### config.mk
export PLATFORM = asap7
export DESIGN_NAME = gate_bist_ctrl_flat
export DESIGN_NICKNAME = d
export VERILOG_FILES = /design/src/rtl/gate_bist_pkg.sv /design/src/rtl/gate_bist_ctrl_if.sv /design/src/rtl/bist_settle_timer.sv /design/src/rtl/gate_bist_ctrl.sv /design/src/flat_wrapper.sv
export SDC_FILE = /design/constraint.sdc
export NUM_CORES = 1
export LEC_CHECK = 0
export ABC_AREA = 1
export BUFFER_PORTS_ARGS = -buffer_cell BUFx3_ASAP7_75t_R
export CAP_MARGIN = 20
export CELL_PAD_IN_SITES_DETAIL_PLACEMENT = 0
export CELL_PAD_IN_SITES_GLOBAL_PLACEMENT = 1
export CORE_ASPECT_RATIO = 2
export CORE_MARGIN = 2.5
export CORE_UTILIZATION = 52
export CORNER = BC
export CTS_CLUSTER_SIZE = 12
export DETAILED_ROUTE_END_ITERATION = 8
export PLACE_DENSITY_LB_ADDON = 0.1
export SLEW_MARGIN = 20
export SYNTH_ARGS = -nofsm -noshare
export SYNTH_HDL_FRONTEND = slang
export SYNTH_SLANG_ARGS = --single-unit
### constraint.sdc
# times in ps, capacitances in fF
create_clock -name clk -period 650 [get_ports clk]
set_clock_uncertainty 20 [all_clocks]
set_input_delay 0 -clock clk [delete_from_list [all_inputs] [get_ports clk]]
set_output_delay 0 -clock clk [all_outputs]
set_load 0.5 [all_outputs]
### src/rtl/gate_bist_pkg.sv
// Shared types and constants for the 2-input gate self-test sequencer.
// Holds the sequencer state enum, the reference truth tables for common gates,
// and a saturating increment helper used by the error counter.
package gate_bist_pkg;

  typedef enum logic [2:0] {
    ST_IDLE,
    ST_APPLY,
    ST_WAIT,
    ST_SAMPLE,
    ST_FINISH
  } state_t;

  // Expected y per input vector, bit index = {a,b}.
  localparam logic [3:0] TRUTH_NAND = 4'b0111;
  localparam logic [3:0] TRUTH_AND  = 4'b1000;
  localparam logic [3:0] TRUTH_OR   = 4'b1110;
  localparam logic [3:0] TRUTH_XOR  = 4'b0110;
  localparam logic [3:0] TRUTH_NOR  = 4'b0001;

  // Increment that sticks at all-ones instead of wrapping.
  function automatic logic [7:0] sat_inc8(input logic [7:0] val);
    return (val == 8'hFF) ? val : val + 8'd1;
  endfunction

endpackage

### src/rtl/gate_bist_ctrl_if.sv
// Bundle between the control register block, the BIST sequencer and the gate under test.
// Ports: start/passes request in; busy/done/pass/fail_map/err_count status out;
// a/b stimulus to the gate and y back from it. slave = sequencer, master = control side + gate.
interface gate_bist_ctrl_if #(
  parameter int PASS_W = 8
);
  logic              start;
  logic [PASS_W-1:0] passes;
  logic              busy;
  logic              done;
  logic              pass;
  logic [3:0]        fail_map;
  logic [7:0]        err_count;
  logic              a;
  logic              b;
  logic              y;

  modport master (
    output start, passes, y,
    input  busy, done, pass, fail_map, err_count, a, b
  );

  modport slave (
    input  start, passes, y,
    output busy, done, pass, fail_map, err_count, a, b
  );
endinterface

### src/rtl/bist_settle_timer.sv
// Loadable 4-bit down-counter timing the gate settle window.
// Ports: clk/rst_n; load with load_val; dec steps down (stops at 0);
// expired is high while the count sits at 1, i.e. during the last wait cycle.
module bist_settle_timer (
  input  logic       clk,
  input  logic       rst_n,
  input  logic       load,
  input  logic [3:0] load_val,
  input  logic       dec,
  output logic       expired
);

  logic [3:0] count;

  always_ff @(posedge clk or negedge rst_n) begin
    if (!rst_n) begin
      count <= 4'd0;
    end else if (load) begin
      count <= load_val;
    end else if (dec && (count != 4'd0)) begin
      count <= count - 4'd1;
    end
  end

  assign expired = (count == 4'd1);

endmodule

### src/rtl/gate_bist_ctrl.sv
// Self-test sequencer for a 2-input combinational gate: sweeps {a,b} through 00,01,10,11
// for a programmable number of passes, samples y after a settle window, checks against TRUTH.
// Ports: clk, rst_n (async, active-low); bus (slave) carries start/passes, status and a/b/y.
module gate_bist_ctrl
  import gate_bist_pkg::*;
#(
  parameter logic [3:0] TRUTH  = TRUTH_NAND,
  parameter int         SETTLE = 2,   // legal 1..15
  parameter int         PASS_W = 8
) (
  input  logic            clk,
  input  logic            rst_n,
  gate_bist_ctrl_if.slave bus
);

  localparam logic [PASS_W-1:0] ONE      = PASS_W'(1);
  localparam logic [3:0]        SETTLE_V = 4'(SETTLE);

  state_t            state;
  state_t            state_nxt;

  logic [1:0]        vec;
  logic [PASS_W-1:0] sweep;
  logic [PASS_W-1:0] passes_q;
  logic [3:0]        fail_map_q;
  logic [7:0]        err_count_q;
  logic              pass_q;
  logic              a_q;
  logic              b_q;

  logic              timer_load;
  logic              timer_dec;
  logic              timer_expired;

  logic              miscompare;
  logic              last_vec;
  logic              last_sweep;
  logic [7:0]        err_nxt;

  bist_settle_timer u_settle_timer (
    .clk      (clk),
    .rst_n    (rst_n),
    .load     (timer_load),
    .load_val (SETTLE_V),
    .dec      (timer_dec),
    .expired  (timer_expired)
  );

  assign miscompare = (bus.y != TRUTH[vec]);
  assign last_vec   = (vec == 2'd3);
  // passes_q is never zero after accept, so passes_q - 1 cannot underflow.
  assign last_sweep = (sweep == passes_q - ONE);
  assign err_nxt    = miscompare ? sat_inc8(err_count_q) : err_count_q;

  // State register.
  always_ff @(posedge clk or negedge rst_n) begin
    if (!rst_n) begin
      state <= ST_IDLE;
    end else begin
      state <= state_nxt;
    end
  end

  // Next-state and control decode.
  always_comb begin
    state_nxt  = state;
    timer_load = 1'b0;
    timer_dec  = 1'b0;
    case (state)
      ST_IDLE: begin
        if (bus.start) state_nxt = ST_APPLY;
      end
      ST_APPLY: begin
        timer_load = 1'b1;
        state_nxt  = ST_WAIT;
      end
      ST_WAIT: begin
        timer_dec = 1'b1;
        if (timer_expired) state_nxt = ST_SAMPLE;
      end
      ST_SAMPLE: begin
        if (last_vec && last_sweep) state_nxt = ST_FINISH;
        else                        state_nxt = ST_APPLY;
      end
      ST_FINISH: begin
        state_nxt = ST_IDLE;
      end
      default: begin
        state_nxt = ST_IDLE;
      end
    endcase
  end

  // Run datapath: vector/sweep indices, stimulus, and result accumulation.
  always_ff @(posedge clk or negedge rst_n) begin
    if (!rst_n) begin
      vec         <= 2'd0;
      sweep       <= '0;
      passes_q    <= '0;
      fail_map_q  <= 4'd0;
      err_count_q <= 8'd0;
      pass_q      <= 1'b0;
      a_q         <= 1'b0;
      b_q         <= 1'b0;
    end else begin
      case (state)
        ST_IDLE: begin
          if (bus.start) begin
            passes_q    <= (bus.passes == '0) ? ONE : bus.passes;
            fail_map_q  <= 4'd0;
            err_count_q <= 8'd0;
            pass_q      <= 1'b0;
            vec         <= 2'd0;
            sweep       <= '0;
          end
        end
        ST_APPLY: begin
          {a_q, b_q} <= vec;
        end
        ST_SAMPLE: begin
          if (miscompare) fail_map_q[vec] <= 1'b1;
          err_count_q <= err_nxt;
          if (last_vec && last_sweep) begin
            // Resolve the verdict here, including this final sample, so pass
            // is already valid in the FINISH cycle alongside done.
            pass_q <= (err_nxt == 8'd0);
          end else if (last_vec) begin
            vec   <= 2'd0;
            sweep <= sweep + ONE;
          end else begin
            vec <= vec + 2'd1;
          end
        end
        default: begin
        end
      endcase
    end
  end

  assign bus.busy      = (state == ST_APPLY) || (state == ST_WAIT) || (state == ST_SAMPLE);
  assign bus.done      = (state == ST_FINISH);
  assign bus.pass      = pass_q;
  assign bus.fail_map  = fail_map_q;
  assign bus.err_count = err_count_q;
  assign bus.a         = a_q;
  assign bus.b         = b_q;

endmodule

### src/flat_wrapper.sv
// flat-port wrapper written by rule: the top's interface ports become plain ports
module gate_bist_ctrl_flat import gate_bist_pkg::*;
#(
  parameter logic [3:0] TRUTH  = TRUTH_NAND,
  parameter int         SETTLE = 2,                 
  parameter int         PASS_W = 8
)
  (clk, rst_n, bus_start, bus_passes, bus_y, bus_busy, bus_done, bus_pass, bus_fail_map, bus_err_count, bus_a, bus_b);
  gate_bist_ctrl_if #(.PASS_W(PASS_W)) bus_i ();
  input  logic clk;
  input  logic rst_n;
  input wire logic [$bits(bus_i.start)-1:0] bus_start;
  input wire logic [$bits(bus_i.passes)-1:0] bus_passes;
  input wire logic [$bits(bus_i.y)-1:0] bus_y;
  output wire logic [$bits(bus_i.busy)-1:0] bus_busy;
  output wire logic [$bits(bus_i.done)-1:0] bus_done;
  output wire logic [$bits(bus_i.pass)-1:0] bus_pass;
  output wire logic [$bits(bus_i.fail_map)-1:0] bus_fail_map;
  output wire logic [$bits(bus_i.err_count)-1:0] bus_err_count;
  output wire logic [$bits(bus_i.a)-1:0] bus_a;
  output wire logic [$bits(bus_i.b)-1:0] bus_b;
  assign bus_i.start = bus_start;
  assign bus_i.passes = bus_passes;
  assign bus_i.y = bus_y;
  assign bus_busy = bus_i.busy;
  assign bus_done = bus_i.done;
  assign bus_pass = bus_i.pass;
  assign bus_fail_map = bus_i.fail_map;
  assign bus_err_count = bus_i.err_count;
  assign bus_a = bus_i.a;
  assign bus_b = bus_i.b;
  gate_bist_ctrl #(.TRUTH(TRUTH), .SETTLE(SETTLE), .PASS_W(PASS_W)) u_core (.clk(clk), .rst_n(rst_n), .bus(bus_i));
endmodule
==> run summary <==
Ports: 29
total of max-cap violations: 0
Yosys reg bits: 40
critical path class: flop to flop
flop2flop setup slack: 358 ps
Num CTS Buffers: 5
Core ar.: 79.14 µm²
Pleak: 30.19 nW
worst reg-to-reg path cell count: 6
critical path cell sequence: INVx1 > AND3x1 > INVx1 > OAI21x1 > OAI21x1 > NAND2x2
latest clock arrival within the worst-skew pair: 43 ps
CTS tree: built
final setup fails: 0
Pins Over Slew Limit: 0
CP required: 660 ps
Final Net Count: 452
PortBufs: 28
worst-margin pin slew: 145.7 ps
Worst Hold Depth: 6
vias in the first global route: 3025
WL final: 897 µm
most common cell after layout, fill and taps aside: INVx1
HPWL after detailed placement: 678.6 µm
worst min-delay path category: input pin to flop
n_diodes: 0
global-route wire length before repair: 1444 µm
RSZ-0062 raised after global routing: no
row cnt: 46
largest net degree at the start of global routing: 41
final setup TNS: 0 ps
GRT overflow: 0
area post-placement: 48.90 µm²
PD cells: 3503 mW/mm²
Final Hold Vio Count: 0
DR pass1 iterations: 3
Netlist cell types: 29
final worst-path cycle share: 44.85%
synthesized area per cell: 0.1306 µm²
initial DRC count: 43
Vias: 3077
Worst setup EP type: flop
share of cells above drive strength 1: 29.48%
detail-routed via count per cell: 5.773
Cells after Synth: 330
Slowest-stage cell, CP: AND3x1
die height: 17.87 µm
FF-to-FF End: u_core.sweep[6]$_DFFE_PN0P_
post_cts resized: 0
Setup crit start kind: flop
wire per inst: 1.683 µm
clock net sink count: 40
slowest stage delay, CP: 64 ps
CP top delay family: simple AND/OR/NAND/NOR gates
Layout area overhead: 23.48%
hold path start: bus_y
design area: 53.22 µm²
initial core utilization: 54.46%
R2R Path Start: u_core.state[0]$_DFFE_PN0P_
status: completed
Final ANT Viol Nets: 0
Seq/Total Area, Yosys: 35.18%
Die W: 11.44 µm
root buf cell: BUFx4
Ys Warns: 1
RD Place Congestion: 0.5360
die area: 204.4 µm²
Setup Fix Bufs, Post-CTS: 0
Clock Path Buffers: 2
Post-Syn Area: 43.10 µm²
Worst Hold End: u_core.bus.err_count[0]$_DFFE_PN0P_
most frequent cells in the layout: INVx1 (51), BUFx2 (48), NAND2x1 (40), DFFASRHQNx1 (40), TIEHIx1 (40)
Peak Freq: 3430 MHz
clk slew on worst S/H paths: 19 ps
# H-tree levels: 2
normalized max-slew margin: 54.47%
Buf/Inv on CP: 2
CP arrival: 302 ps
worst-path fanout max: 20
DRC: 0
VDD IR-drop max: 1.105 mV
Total Routing Usage GR: 5.375%
Period minus WS final: 291.6 ps
metal layers:
metal,track usage [%],vias up,wire (µm)
M4,1.094,30,47
M2,8.889,1692,264
M5,1.850,0,34
M7,0,-,0
M6,0,0,0
M1,-,1238,-
M3,13.67,117,550
worst register-to-register path, stage delays in order (launching register included):
cell and delay, ps:
DFFASRHQNx1 51, INVx1 19, AND3x1 64, INVx1 43
OAI21x1 52, OAI21x1 19, NAND2x2 12
kinds of logic (layout without fill, tap and decap cells):
group / Yosys count / in the layout / share of synthesized area (%)
AOI/OAI and AO/OA: 74 / 74 / 19.32
xor gates and xnor gates: 13 / 13 / 4.838
buffers and inverters: 63 / 135 / 7.713
DFF: 40 / 40 / 35.18
other: 1 / 40 / 0.1015
and+or+nand+nor: 139 / 139 / 32.85
worst max-delay path by stage:
| stage | from | endpoint | slack [ps] | depth (start not counted) |
|---|---|---|---|---|
| finish | u_core.state[0]$_DFFE_PN0P_ | u_core.sweep[6]$_DFFE_PN0P_ | 358 | 6 |
| global route | u_core.state[0]$_DFFE_PN0P_ | u_core.sweep[0]$_DFFE_PN0P_ | 348 | 6 |
| CTS | u_core.state[0]$_DFFE_PN0P_ | u_core.sweep[0]$_DFFE_PN0P_ | 359 | 6 |
| detailed placement | u_core.state[0]$_DFFE_PN0P_ | u_core.sweep[0]$_DFFE_PN0P_ | 362 | 6 |
| global placement | u_core.state[0]$_DFFE_PN0P_ | u_core.sweep[0]$_DFFE_PN0P_ | 370 | 6 |
| floorplan | u_core.passes_q[2]$_DFFE_PN0P_ | u_core.sweep[0]$_DFFE_PN0P_ | 399 | 11 |
power breakdown:
group | leakage (nW) | switching (W) | internal (W) | total, W
clock network | 0.701 | 0.0000322 | 0.0000316 | 0.0000638
registers | 4.44 | 0.00000490 | 0.0000700 | 0.0000749
logic | 25.0 | 0.0000271 | 0.0000205 | 0.0000477
total | 30.2 | 0.0000642 | 0.000122 | 0.000186
layout make-up:
cell class / instances / area [µm²]
Tap cell: 92 / 2.683
Sequential cell: 40 / 15.16
Tie cell: 40 / 1.750
Clock buffer: 7 / 0.8165
Clock inverter: 1 / 0.07290
Multi-Input combinational cell: 226 / 24.57
Timing Repair Buffer: 75 / 5.876
Inverter: 52 / 2.289
Fill cell: 460 / 25.92
cells in the mapped netlist, drive strengths merged:
cell type	instances	share of area, %
AND2	9	1.8
AND3	21	4.3
AO21	15	3.0
AO22	6	1.8
AO32	2	0.54
AOI21	13	3.5
AOI211	2	0.81
AOI22	1	0.34
BUF	11	2.4
DFFASRHQN	40	35
INV	52	5.3
NAND2	48	11
NAND3	11	4.4
NOR2	39	8.5
NOR3	4	1.5
OA21	9	2.1
OAI21	25	6.8
OAI22	1	0.34
OR2	2	0.41
OR4	5	1.2
TIEHI	1	0.10
XNOR2	3	1.1
XOR2	10	3.7
timing repair:
item                                    CTS  global route
hold buffers                             47             0
hold endpoints to repair                 56             0
endpoints found under the setup margin    0             0
flip-flops by register name, summed over array words and instances (netlist names):
register / count
u_core.bus.a: 1
u_core.u_settle_timer.count: 4
u_core.vec: 2
u_core.bus.fail_map: 4
u_core.passes_q: 8
u_core.state: 3
u_core.bus.err_count: 8
u_core.bus.b: 1
u_core.sweep: 8
u_core.bus.pass: 1
per-stage QoR:
step                      utilization (%)  total power [W]  hold slack, ps  std cells  worst slack [ps]
final                               67.24        0.0001864           3.467        533             358.4
after global routing                67.24        0.0001927           4.112        533             347.6
after CTS                           67.24        0.0001872           3.725        533             359.5
after detailed placement            61.79        0.0001204          -5.607        478             362.4
after global placement              61.79        0.0001200          -7.163        478             369.8
after floorplan                         -        0.0001048          -36.90        369             398.8
Power figures use the tool's default switching activity.
